==> src/rtl/ascon_loader.sv <==
// Operand loader for the Ascon permutation controller. It takes a header byte
// that selects the operation, then assembles 16 or 48 payload bytes MSB-first
// into three 128-bit operand registers, and issues a launch strobe once the
// downstream controller is idle.
module ascon_loader (
  input  logic         clk,
  input  logic         rst_n,
  input  logic [7:0]   data_in,
  input  logic         data_valid,
  output logic         data_ready,
  input  logic         load_abort,
  input  logic         core_idle,
  output logic [127:0] reg0_128b,
  output logic [127:0] reg1_128b,
  output logic [127:0] reg2_128b,
  output logic [2:0]   operation_mode,
  output logic         operation_ready,
  output logic         mode_err
);

  typedef enum logic [1:0] {StIdle, StLoad, StReady} state_e;

  state_e       state_q, state_d;
  logic [5:0]   cnt_q;
  logic         long_q;      // 1: 48-byte load (encrypt/decrypt), 0: 16-byte load
  logic [127:0] reg0_q, reg1_q, reg2_q;
  logic [2:0]   mode_q;
  logic         mode_err_q;

  logic         hdr_long, hdr_short;
  logic         hdr_take, hdr_bad, byte_take, launch;
  logic [5:0]   last_idx;
  logic [6:0]   byte_lsb;

  assign hdr_long  = (data_in[2:0] == 3'b001) || (data_in[2:0] == 3'b010);
  assign hdr_short = (data_in[2:0] == 3'b011) || (data_in[2:0] == 3'b100) ||
                     (data_in[2:0] == 3'b101);
  assign last_idx  = long_q ? 6'd47 : 6'd15;
  // Byte k%16 lands at bits [127-8*(k%16) -: 8], i.e. LSB index 8*(15-k%16).
  assign byte_lsb  = {~cnt_q[3:0], 3'b000};

  // Next-state decode and per-cycle action strobes.
  always_comb begin
    state_d   = state_q;
    hdr_take  = 1'b0;
    hdr_bad   = 1'b0;
    byte_take = 1'b0;
    launch    = 1'b0;
    case (state_q)
      StIdle: begin
        // An abort in IDLE suppresses header acceptance for that cycle.
        if (data_valid && !load_abort) begin
          if (hdr_long || hdr_short) begin
            hdr_take = 1'b1;
            state_d  = StLoad;
          end else begin
            hdr_bad = 1'b1;
          end
        end
      end
      StLoad: begin
        if (load_abort) begin
          state_d = StIdle;
        end else if (data_valid) begin
          byte_take = 1'b1;
          if (cnt_q == last_idx) state_d = StReady;
        end
      end
      StReady: begin
        if (load_abort) begin
          state_d = StIdle;
        end else if (core_idle) begin
          launch  = 1'b1;
          state_d = StIdle;
        end
      end
      default: state_d = StIdle;
    endcase
  end

  // State register.
  always_ff @(posedge clk) begin
    if (!rst_n) state_q <= StIdle;
    else        state_q <= state_d;
  end

  // Operand registers, byte counter, mode and error pulse.
  always_ff @(posedge clk) begin
    if (!rst_n) begin
      cnt_q      <= 6'd0;
      long_q     <= 1'b0;
      reg0_q     <= '0;
      reg1_q     <= '0;
      reg2_q     <= '0;
      mode_q     <= 3'b000;
      mode_err_q <= 1'b0;
    end else begin
      mode_err_q <= hdr_bad;
      if (hdr_take) begin
        mode_q <= data_in[2:0];
        long_q <= hdr_long;
        cnt_q  <= 6'd0;
        reg0_q <= '0;
        reg1_q <= '0;
        reg2_q <= '0;
      end else if (byte_take) begin
        cnt_q <= cnt_q + 6'd1;
        case (cnt_q[5:4])
          2'd0:    reg0_q[byte_lsb +: 8] <= data_in;
          2'd1:    reg1_q[byte_lsb +: 8] <= data_in;
          2'd2:    reg2_q[byte_lsb +: 8] <= data_in;
          default: ;
        endcase
      end
    end
  end

  // Ready is forced high while reset is asserted so upstream sees a clean IDLE.
  assign data_ready      = !rst_n || (state_q != StReady);
  assign operation_ready = rst_n && launch;
  assign mode_err        = mode_err_q;
  assign reg0_128b       = reg0_q;
  assign reg1_128b       = reg1_q;
  assign reg2_128b       = reg2_q;
  assign operation_mode  = mode_q;

endmodule

==> config.mk <==
export PLATFORM = asap7
export DESIGN_NAME = ascon_loader
export DESIGN_NICKNAME = d
export VERILOG_FILES = /design/src/rtl/ascon_loader.sv
export SDC_FILE = /design/constraint.sdc
export NUM_CORES = 1
export LEC_CHECK = 0
export ABC_AREA = 1
export BUFFER_PORTS_ARGS = -buffer_cell BUFx2_ASAP7_75t_R
export CAP_MARGIN = 20
export CORE_ASPECT_RATIO = 0.8
export CORE_MARGIN = 1.2
export CORE_UTILIZATION = 52
export CORNER = TC
export CTS_CLUSTER_DIAMETER = 5
export DETAILED_ROUTE_END_ITERATION = 8
export GPL_TIMING_DRIVEN = 0
export PLACE_DENSITY = 0.84
export SLEW_MARGIN = 15
export SYNTH_ARGS = -nofsm -noshare
export SYNTH_HDL_FRONTEND = slang
export SYNTH_SLANG_ARGS = --single-unit
==> constraint.sdc <==
# times in ps, capacitances in fF
create_clock -name clk -period 264 [get_ports clk]
set_input_delay 0 -clock clk [delete_from_list [all_inputs] [get_ports clk]]
set_output_delay 0 -clock clk [all_outputs]
set_load 3 [all_outputs]
==> results of run 1 <==
-- cell usage after synthesis, types with 20 or more instances --
cell,n
AOI21x1,286
AND2x2,84
INVx1,405
BUFx3,34
AND3x1,20
NOR2x1,214
NAND3x1,180
BUFx2,52
OAI21x1,118
NAND2x2,27
BUFx6f,30
AO21x1,46
BUFx4f,24
DFFHQNx1,397
NAND2x1,391
-- final cells by class --
| cell class | instances | area, sq um | share of cell area, % |
|---|---|---|---|
| multi-input cells | 1399 | 159 | 39.8 |
| flip-flops and latches | 397 | 116 | 28.9 |
| repair buffers | 622 | 54.3 | 13.6 |
| plain buffers | 144 | 23.4 | 5.86 |
| inverters | 419 | 18.9 | 4.72 |
| clock buffers | 62 | 18.1 | 4.51 |
| well taps | 196 | 5.72 | 1.43 |
| clock inverters | 25 | 4.62 | 1.16 |
-- tightest hold or removal path, delay by kind of cell --
kind / cells / cell delay [ps]
compound gates: 1 / 10
simple gates: 3 / 59
buf+inv: 3 / 52
-- flip-flops by register name (all words and copies together), names as in the netlist --
register and count:
operation_mode 3, reg1_128b 128, cnt_q 6, reg2_128b 128
mode_err 1, long_q 1, reg0_128b 128, state_q 2
-- metrics by stage --
step,utilization (%),power [W],TNS (ps)
2_1_floorplan,-,0.00204,-5469
3_3_place_gp,59.8,0.00208,-17521
3_5_place_dp,59.8,0.00209,-19174
4_1_cts,67.5,0.00449,-3320
5_1_grt,71.1,0.00461,-8769
6_report,71.1,0.00454,-6420
-- layout by cell type (no fill, tap or decap), types with 5 or more instances in the layout --
| master | instances |
|---|---|
| BUFx2 | 464 |
| INVx1 | 397 |
| DFFHQNx1 | 395 |
| NAND2x1 | 359 |
| AOI21x1 | 286 |
| NOR2x1 | 183 |
| NAND3x1 | 148 |
| OAI21x1 | 118 |
| BUFx6f | 111 |
| BUFx3 | 110 |
| AND2x2 | 72 |
| NAND2x2 | 61 |
| BUFx12f | 59 |
| BUFx16f | 44 |
| NOR2x2 | 43 |
| AO21x1 | 43 |
| NAND3x2 | 32 |
| BUFx4f | 24 |
| AND3x1 | 17 |
| INVx3 | 16 |
| AND2x4 | 13 |
| INVx2 | 11 |
| AND4x1 | 6 |
| BUFx8 | 5 |
-- power by group through the flow --
stage / Clock (W) / Sequential (W) / Combinational [W]
after floorplan: 0 / 0.00185 / 0.000190
after global placement: 0 / 0.00185 / 0.000235
after detailed placement: 0 / 0.00185 / 0.000237
after CTS: 0.00242 / 0.00180 / 0.000268
after global routing: 0.00249 / 0.00180 / 0.000324
final: 0.00242 / 0.00180 / 0.000319
-- final timing paths --
path | startpoint | endpoint | depth (start not counted)
worst max-delay path | state_q[1] | reg2_128b[11] | 10
worst min-delay path | data_in[1] | reg2_128b[121] | 7
worst max register to register | state_q[1] | reg2_128b[11] | 10
worst min register to register | reg2_128b[115] | reg2_128b[115] | 3
-- cell families after synthesis --
family | after synthesis | synth area share (%)
AO/OA/AOI/OAI | 453 | 17.2
flip-flops | 397 | 38.7
buffers and inverters | 566 | 11.3
AND/OR/NAND/NOR | 942 | 32.8
-- layer usage --
| metal | share of wire (%) | vias up | GRT usage (%) |
|---|---|---|---|
| M5 | 4.4 | 6 | 3.66 |
| M1 | - | 8539 | - |
| M3 | 47 | 1979 | 30.2 |
| M7 | 0 | - | 0 |
| M4 | 15 | 404 | 6.00 |
| M2 | 33 | 13000 | 33.3 |
| M6 | 0.011 | 0 | 0 |
-- repair_timing --
action	CTS	global route
cloned	11	17
gates resized for setup	199	156
setup buffers	72	88
endpoints found under the setup margin	387	388
endpoints found under the hold margin	134	0
hold buffers	46	0
pin swaps	104	154
==> run summary, run 1 <==
Relative to the synthesized area, the layout overhead comes to 33.7%. The largest area contributor in the synthesized netlist was DFFHQNx1. The overall die height came out at 23.9 um. The pre-antenna-repair detailed-routing pass consisted of 4 iterations.

The run gives 0 as the detailed-route DRC error count. Data on the critical path arrives at its endpoint at 383 ps. The tools report the pin count of the biggest net entering global routing as 18.

Of the cells placed in the final design, the portion with a size suffix greater than 1 is 36.1%. The final count of pins violating max slew is 0. Across all hold checks on the routed design, the worst slack comes to 13.6 ps.

Counting every instance in the synthesized netlist gives 2358. At the end of routability-driven placement, the weighted congestion stood at 0.610. The average instance in the mapped netlist occupies 0.127 sq um. After the first detailed-routing iteration, the DRC count stood at 331. The repair_antennas step left the layout with diodes totalling 0.

The core region is 563 sq um. The run gives 3120 um as the wire length on M2. Headroom to the max-slew limit came out at 59.6%. The final hold violation count is 0. After detailed routing, the average wire length per cell comes to 2.87 um. Once the floorplan was initialized, standard cells occupied 53.2% of the core.

The share of total power dissipated in combinational logic is 7.0%. Number of vias in the routed layout: 23900. Critical-path cell with the highest stage delay: DFFHQNx1.

The area of placed instances was 337 sq um. By area the synthesized netlist is led by DFFHQNx1 39%, NAND2x1 11%, AOI21x1 11%. The mapped netlist covers 299 sq um. Among all flip-flop cells after synthesis, the most frequent one is DFFHQNx1. The later pin in the worst-skew pair is clocked with a latency of 98 ps. Net switching is 24.8% of the power. The logs give 0.00342 W for the total internal power and 400 sq um for the design area. Counting tap cells, the placed design contains a total of 2948 instances. Number of nets in the layout: 3043. STA classifies the critical path startpoint as a flip-flop. The warning count from the yosys run was 1; the switching power was 0.00112 W.

The count of input and output buffers was 394. On the final layout, the worst clock skew is 10.2 ps. In this run, flip-flops and latches consume 39.6% of the power.

In this run the core area contains 78 standard-cell rows. The post-DP HPWL is 6620 um, and the final critical-path share of the clock period is 113%. For the peak supply drop, the log shows 7.55 mV.

In this run the number of H-tree levels came out at 2. The detailed-route vias per instance is 7.32, and the number of nets in the synthesized netlist is 2371. The worst-case register-to-register setup slack was -34 ps; the actual transition at the worst max-transition pin was 129 ps.

The number of max-capacitance violations reported is 0, and the die outline area is 697 sq um. The routed length on M3 is 4430 um, and the number of routed nets with antenna violations is 0. The number of buffers and inverters on the critical path is 5.

TritonCTS built the clock tree. The logs give 349 ps for the required time of the critical path and 397 for the CTS sink count. The flow ran to the end, but the final reports show violations. The run gives 21000 as the via count of the first global-routing pass. The final reports fail on negative setup slack. The routed length on M4 is 1410 um, and the longest individual stage delay on the worst path is 57 ps. The count of unique library cells instantiated by Yosys is 30, and the clock input transition at the sequential cells of the worst setup and hold paths is 13 ps. The cell class contributing the biggest share of worst-path delay was buffers and inverters. The total global routing overflow is 0, and the share of flip-flops with an asynchronous set or reset after synthesis is 0%. Prior to clock tree synthesis, the placed netlist has a worst setup slack of -70.1 ps. Fill cells in the final layout number 2457.

Power density over the cells: 11400 nW/um^2. The leakage power is 440 nW, and the area share of the largest cell type after synthesis is 38.7%. The flip-flop and latch count after synthesis was 397. For this run, the register share of the synthesized area comes to 38.7%. Along the worst path, the maximum fanout reaches 10. The aggregate global-route resource usage was 15.0%. The worst setup margin was -34.3 ps; the die span in x was 29.2 um. The first-pass GRT wire length came out at 12700 um. The logs give 381 for the setup violation total in the final timing report and 3 for the worst-case clock buffer depth. The tools report the root buffer cell as BUFx8.

The minimum period implied by the final worst setup slack is 298 ps, and the total routed wirelength is 9380 um. The capturing element type of the critical path is a flip-flop. By startpoint and endpoint, the worst setup path is classified as flip-flop to flip-flop.

Based on the critical path, the design can be clocked at up to 3350 MHz. In this run the worst hold path is classified as input pin to flip-flop. The run gives 3264 as the final standard cell count with taps included and fillers excluded. The top-level port count is 403, and the power share of the clock group is 53.4%.

Traced cell by cell, the critical path runs through INVx2, NOR2x2, NAND2x2, NOR2x2, BUFx6f, BUFx6f, BUFx12f, BUFx12f, NAND3x1, AOI21x1. Setup repair after global routing could not meet its margin everywhere. For the number of buffers added by the clock tree synthesis step, the log shows 47.
(Power assumes the default switching activity.)
==> run 2: changes to the inputs <==
Settings changed: BUFFER_PORTS_ARGS -buffer_cell BUFx2_ASAP7_75t_R to -buffer_cell BUFx4_ASAP7_75t_R, SETUP_SLACK_MARGIN set to 30.0.
==> run 2 against run 1 <==
  * Highest routed layer unchanged
  * Combinational power rose by 29%
  * Core utilization rose by 5.6 points
  * Routed wire length rose by 13%
  * Critical path type unchanged
  * The flow still finishes with violations (negative setup slack)
  * Clock power barely moved
  * Die area did not move
  * Critical endpoint is now reg0_128b[85]
==> run summary, run 2 (synthesized netlist as in run 1, its figures left out) <==
The run finished, with violations left. The final reports fail on negative setup slack. The logs give 0 (unchanged) for the detailed-route DRC error count and 20 (+2) for the pin count of the biggest net entering global routing. The worst setup margin was -35.6 ps (-1.30 ps). The run gives 11.2 ps (+1.06 ps) as the clock skew. The number of nets in the layout came out at 3107 (+2.1%).

The share of final-layout standard cells stronger than drive strength 1 works out to 38.4% (+2.2 points). The logs give 14000 um (+9.9%) for the first-pass GRT wire length and 2041 (-17%) for the count of filler cells inserted in the layout. The total stage count of the critical path was 10 (unchanged); the clock network latency to the later pin of the worst-skew pair was 100 ps (about the same). The required time of the critical path is 349 ps (about the same), and the total global routing overflow is 0 (unchanged).

The via count of the first global-routing pass came out at 22300 (+6.2%). Setup violation total in the final timing report: 388 (+1.8%). The count of input and output buffers came out at 394 (unchanged). In this run the worst setup path begins at state_q[0].

For the number of vias in the routed layout, the log shows 25200 (+5.3%). For the fraction of power consumed by sequential logic, the log shows 39.1% (-0.5 points). The number of routed nets with antenna violations was 0 (unchanged); the largest fanout on the critical path was 10 (unchanged). The final count of pins violating max slew is 0 (unchanged), and the die span in x is 29.2 um (unchanged). The longest individual stage delay on the worst path was 55 ps (-2 ps). The clock input transition at the sequential cells of the worst setup and hold paths was 14 ps (+2 ps); the leakage power was 521 nW (+18%). Worst-case register-to-register setup slack: -36 ps (about the same). The cell count of the worst reg-to-reg path was 10 (unchanged). The final critical-path share of the clock period is 113% (+0.49 points). The layout overhead on the synthesized area is 44.2%, and the area of placed instances is 347 sq um (+3.0%). The footprint of the multi-input gates came out at 162 sq um (+1.6%).

The cell class contributing the biggest share of worst-path delay was buffers and inverters. The tools report the maximum frequency from static timing analysis as 3340 MHz (-0.43%). The run gives 397 (unchanged) as the CTS sink count. The average wire per standard cell is 3.18 um (+11%), and the detailed-route vias per instance is 7.57 (+3.4%). The sequential cell area came out at 116 sq um (unchanged).

The power density over the cells was 10700 nW/um^2 (-6.2%). Capture point of the worst path: reg0_128b[85]. The tools report the number of diodes as 0 (unchanged). TritonCTS built the clock tree. The run gives 78 (unchanged) as the standard-cell row count. The root buffer cell is BUFx8. The worst setup path is captured at a flip-flop. The switching share of total power is 25.0% (+0.24 points). The tools report the area of the core region as 563 sq um (unchanged).

The starting density of the core was 53.2% (unchanged). The tightest min-delay check is of the input pin to flip-flop type. The switching power was 0.00115 W (+2.1%); the number of max-capacitance violations reported was 0 (unchanged). The startpoint identified for the worst register-to-register timing path is state_q[0].

For the arrival time at the worst endpoint, the log shows 384 ps (about the same). The critical-path cell with the highest stage delay was DFFHQNx1. The minimum period implied by the final worst setup slack is 300 ps (+1.30 ps), and the design area is 431 sq um (+7.8%).

The total routed wirelength is 10600 um (+13%), and the number of buffers added by the clock tree synthesis step is 45 (-4.3%). The total power after layout was 0.00460 W (+1.1%); the worst-case clock buffer depth was 3 (unchanged). The final RePlAce weighted congestion is 0.619 (+1.5%), and the detailed router's first-iteration violation count is 520 (+57%). Capture point of the worst reg-to-reg path: reg0_128b[85]. For the relative contribution of combinational cells to total power, the log shows 8.9% (+1.9 points). Final hold violation count: 0 (unchanged). The run gives 51.9% (-1.5 points) as the power share of the clock group. The sum of buffers and inverters on the critical path works out to 5 (unchanged). Walking the worst path, the cells encountered are BUFx3, NOR2x2, NAND2x2, BUFx6f, NOR2x2, BUFx6f, BUFx12f, BUFx12f, NAND3x1, AOI21x1. Leading cell type in the layout, fill and taps excluded: INVx1.

The relative slew slack was 64.0% (+4.4 points). Total internal power: 0.00345 W (+0.83%). The die outline area is 697 sq um (unchanged). The critical path is of the flip-flop to flip-flop type.

The post-DP HPWL was 6610 um (about the same); the post-place setup slack was -71.1 ps (-0.983 ps). The top cell types in the final layout, fill and taps aside, are 397 x INVx1, 395 x DFFHQNx1, 394 x BUFx4. Setup repair after global routing could not meet its margin everywhere. The run gives 403 (unchanged) as the top-level port count. The number of levels the H-tree was split into is 2 (unchanged), and the actual transition at the worst max-transition pin is 115 ps (-14.1 ps). The final core utilization is 76.6% (+5.6 points), and the peak supply drop is 6.40 mV (-15%). The worst setup path is launched from a flip-flop. The aggregate global-route resource usage is 16.6% (+1.6 points). The length of the first detailed-routing pass in iterations came out at 4 (unchanged). The overall die height is 23.9 um (unchanged).
-- run 2: worst min-delay path by stage --
| stage | start | to | slack [ps] | cells after the start |
|---|---|---|---|---|
| after detailed placement | rst_n | operation_mode[0] | 38 | 3 |
| after CTS | load_abort | state_q[1] | 3 | 8 |
| after floorplan | load_abort | mode_err | 20 | 2 |
| after global placement | rst_n | operation_mode[0] | 37 | 3 |
| after global routing | data_in[7] | reg1_128b[31] | 5 | 7 |
| final | load_abort | mode_err | 9 | 6 |
-- run 2: metal layers --
layer	global-route usage, %	wire length [um]	vias up
M5	4.29	506	6
M4	7.55	1810	500
M2	36.1	3270	13500
M3	33.1	4990	2470
M6	0	8	0
M7	0	0	-
M1	-	-	8672
-- run 2: power by group through the flow --
stage | Sequential [W] | Clock, W | Combinational [W]
4_1_cts | 0.00180 | 0.00237 | 0.000350
6_report | 0.00180 | 0.00239 | 0.000410
5_1_grt | 0.00180 | 0.00244 | 0.000414
2_1_floorplan | 0.00185 | 0 | 0.000189
3_3_place_gp | 0.00185 | 0 | 0.000235
3_5_place_dp | 0.00185 | 0 | 0.000237
-- run 2: stage by stage --
| step | std cells | setup TNS (ps) | hold WS [ps] |
|---|---|---|---|
| after global routing | 3324 | -9211 | 4.82 |
| after global placement | 2948 | -17589 | 37.3 |
| final | 3324 | -7484 | 9.21 |
| after detailed placement | 2948 | -19049 | 37.8 |
| after floorplan | 2358 | -5092 | 20.0 |
| after CTS | 3263 | -2017 | 2.68 |
-- run 2: worst register-to-register path: stages (launching register included) --
cell	delay [ps]
DFFHQNx1	55
BUFx3	24
NOR2x2	14
NAND2x2	27
BUFx6f	25
NOR2x2	12
BUFx6f	26
BUFx12f	28
BUFx12f	26
NAND3x1	32
AOI21x1	16
-- run 2: layout make-up --
class	instances	share of cell area, %
Buffer	147	6.60
Clock buffer	61	4.09
Clock inverter	20	1.00
Inverter	419	4.39
Multi-Input combinational cell	1401	37.5
Sequential cell	397	26.8
Tap cell	196	1.32
Timing Repair Buffer	683	18.2
-- run 2: what timing repair did --
action / CTS / global route
setup endpoints to repair: 397 / 397
pin swaps: 243 / 146
hold buffers: 43 / 0
cloned: 48 / 20
gates resized for setup: 499 / 145
setup buffers: 143 / 41
endpoints found under the hold margin: 138 / 0
==> run 3: changes to the inputs <==
Settings changed: CORE_ASPECT_RATIO 0.8 to 0.6, CORE_MARGIN 1.2 to 1.5, CORE_UTILIZATION 52 to 40, PLACE_DENSITY 0.84 to 0.69.
==> run 3 against run 2 <==
  * Hold slack worse by 3.1 ps
  * Sequential cell count unchanged
  * The flow still finishes with violations (negative setup slack)
  * Highest routed layer unchanged
  * Routed wire length down 1.2%
  * Sequential share of layout area up 0.64 points
  * Count of clock-buffer cells in the layout unchanged
  * Clock power up 2%
  * Combinational power down 4%
  * Via count down 5.1%
  * Critical path type unchanged
  * Critical endpoint is now reg1_128b[106]
  * First-iteration DRC count down 21%
  * Worst setup slack better by 3.5 ps
  * Maximum frequency up 1.2%
==> run summary, run 3 (synthesized netlist as in run 1, its figures left out) <==
The flow ran to the end, but the final reports show violations. The final reports fail on negative setup slack. The worst-case register-to-register setup slack was -32 ps (+3 ps); the top-level port count was 403 (unchanged). The logs give 2 (unchanged) for the number of levels the H-tree was split into and 56.7% (-20 points) for the final core utilization.

For the starting density of the core, the log shows 40.3% (-13 points). The tools report the number of nets in the layout as 3063 (-1.4%). The critical path goes through BUFx3, NOR2x2, NAND2x2, NOR2x2, BUFx12f, BUFx12f, BUFx12f, BUFx12f, NAND3x1, AOI21x1. The count of input and output buffers was 394 (unchanged). The capture point of the worst reg-to-reg path was reg1_128b[106]. The tools report the aggregate global-route resource usage as 12.9% (-3.7 points). The tools report the length of the first detailed-routing pass in iterations as 4 (unchanged).

For the switching power, the log shows 0.00117 W (+1.5%). The largest fanout on the critical path is 8 (-2), and the fraction of power consumed by sequential logic is 38.8% (-0.3 points). For hold timing, the worst endpoint is reg1_128b[87]. The die span in x came out at 38.3 um (+31%). The longest individual stage delay on the worst path came out at 54 ps (about the same). The path class of the lowest-slack min-delay path was input pin to flip-flop.

The run gives 496 nW (-4.8%) as the leakage power. The logs give 0.592 (-4.4%) for the final RePlAce weighted congestion and -8557 ps (-1073 ps) for the total negative slack. The number of buffers added by the clock tree synthesis step came out at 45 (unchanged).

The clock network latency to the later pin of the worst-skew pair was 100 ps (about the same); the area of placed instances was 347 sq um (unchanged). The worst hold margin came out at 6.09 ps (-3.13 ps). The power density over the cells is 11000 nW/um^2 (+3.2%), and the required time of the critical path is 351 ps (+3 ps). The overall die height works out to 24.2 um (+1.4%). The launch point of the worst reg-to-reg path was state_q[0].

The total global routing overflow was 0 (unchanged); the area of the core region was 743 sq um (+32%). For the number of max-capacitance violations reported, the log shows 0 (unchanged). The tools report the pin count of the biggest net entering global routing as 19 (-5.0%).

The run gives 0 (unchanged) as the detailed-route DRC error count. The tools report the via count of the first global-routing pass as 21300 (-4.6%). Leading cell type in the layout, fill and taps excluded: INVx1. The power share of the clock group is 52.7% (+0.8 points). The cell count of the worst reg-to-reg path was 10 (unchanged); the clock input transition at the sequential cells of the worst setup and hold paths was 13 ps (about the same). The share of final-layout standard cells stronger than drive strength 1 is 36.5% (-1.9 points). The cell class contributing the biggest share of worst-path delay is buffers and inverters.

Final count of pins violating max slew: 0 (unchanged). The average wire per standard cell was 3.19 um (about the same); the total routed wirelength was 10500 um (-1.2%). Setup repair after global routing could not meet its margin everywhere. The worst setup path is captured at a flip-flop. The worst hold path begins at data_in[7]. The run gives 23900 (-5.1%) as the number of vias in the routed layout.

For the peak supply drop, the log shows 6.20 mV (-3.2%). The logs give 413 (-21%) for the detailed router's first-iteration violation count and 0.00463 W (+0.78%) for the total power after layout. The setup violation total in the final timing report was 389 (+0.26%); the actual transition at the worst max-transition pin was 137 ps (+21.4 ps). The standard-cell row count was 78 (unchanged). The final hold violation count came out at 0 (unchanged). The run gives -32.1 ps (+3.47 ps) as the worst setup margin. The run gives 3 (unchanged) as the worst-case clock buffer depth.

The setup path with the least slack is of type flip-flop to flip-flop. The logs give 384 ps (about the same) for the arrival time at the worst endpoint and 926 sq um (+33%) for the die outline area. The detailed-route vias per instance was 7.28 (-3.9%); the final critical-path share of the clock period was 112% (-1.3 points). The run gives 7290 um (+10%) as the post-DP HPWL. In the layout the commonest cells are 398 x INVx1, 396 x BUFx4, 395 x DFFHQNx1.

Sum of buffers and inverters on the critical path: 5 (unchanged). The tools report the number of diodes as 0 (unchanged). The tools report the type of origin of the critical path as a flip-flop. The minimum period implied by the final worst setup slack was 296 ps (-3.47 ps); the relative contribution of combinational cells to total power was 8.5% (-0.4 points). TritonCTS built the clock tree. Clock skew: 9.40 ps (-1.82 ps). The switching share of total power was 25.2% (+0.17 points); the number of routed nets with antenna violations was 0 (unchanged). First-pass GRT wire length: 14200 um (+1.4%).

Among the stages of the critical path, the cell type that occurs most often is BUFx12f. From synthesis to final layout, the design area changed by 40.8%. The relative slew slack is 57.3% (-6.7 points), and the hold path depth is 6 (unchanged).

For the design area, the log shows 421 sq um (-2.3%). The logs give 3380 MHz (+1.2%) for the maximum frequency from static timing analysis and 0.00347 W (+0.55%) for the total internal power. The tree is rooted in a BUFx8.

The CTS sink count is 397 (unchanged). The critical-path cell with the highest stage delay was DFFHQNx1.
## run 3: cell count changes in the layout (fill, tap and decap cells not counted), moves of 8 or more
cell and change:
NOR2x2 -15, BUFx6f -18, AND2x2 +8, BUFx3 -10
NAND3x1 -15, BUFx12f -25, NAND2x1 +24, BUFx4f +12
NOR2x1 +13, AND2x4 -8, NAND2x2 -24, NAND3x2 +15
## run 3: worst min-delay path, stage by stage
cell and delay (ps):
BUFx2 15, BUFx2 17, BUFx2 24, BUFx2 33, NAND3x2 21, AOI21x1 9
## run 3: worst max-delay path by stage
stage                           from        endpoint  slack [ps]  cells after the start
final                     state_q[0]  reg1_128b[106]         -32                     10
after global routing      state_q[0]  reg1_128b[106]         -40                     10
after CTS                 state_q[1]   reg0_128b[70]         -32                     10
after detailed placement    cnt_q[3]   reg2_128b[18]         -80                      6
after global placement      cnt_q[3]   reg2_128b[18]         -81                      6
after floorplan           state_q[1]   reg1_128b[54]         -22                      8
## run 3: layer usage
layer / track usage [%] / up-vias / routed length [um]
M1: - / 8573 / -
M2: 29.4 / 13200 / 3930
M3: 24.6 / 1705 / 4710
M4: 6.47 / 416 / 1440
M5: 2.48 / 6 / 351
M6: 0.357 / 0 / 31
M7: 0 / - / 0
## run 3: power by group through the flow
stage	logic [W]	clock network [W]	registers (W)
2_1_floorplan	0.000189	0	0.00185
3_3_place_gp	0.000243	0	0.00185
3_5_place_dp	0.000244	0	0.00185
4_1_cts	0.000342	0.00244	0.00180
5_1_grt	0.000403	0.00251	0.00180
6_report	0.000394	0.00244	0.00180
## run 3: stage by stage
| stage | setup WS, ps | instances |
|---|---|---|
| final | -32.1 | 3283 |
| after global placement | -81.0 | 2948 |
| after CTS | -32.2 | 3206 |
| after global routing | -40.2 | 3283 |
| after detailed placement | -80.2 | 2948 |
| after floorplan | -22.2 | 2358 |
## run 3: timing repair
action,in CTS,in global routing
cloned,42,17
endpoints found under the setup margin,394,398
gates resized for setup,382,122
hold endpoints to repair,111,0
pin swaps,167,64
hold buffers,42,0
setup buffers,90,60
## run 3: layout make-up
| cell class | instances | area, sq um |
|---|---|---|
| sequential | 397 | 116 |
| clock buffer | 61 | 17.9 |
| clock inverter | 23 | 4.42 |
| timing repair buffer | 640 | 72.8 |
| fill | 3501 | 321 |
| tap | 196 | 5.72 |
| timing repair inverter | 1 | 0.146 |
| buffer | 147 | 25.6 |
| multi-input combinational | 1399 | 160 |
| inverter | 419 | 18.9 |
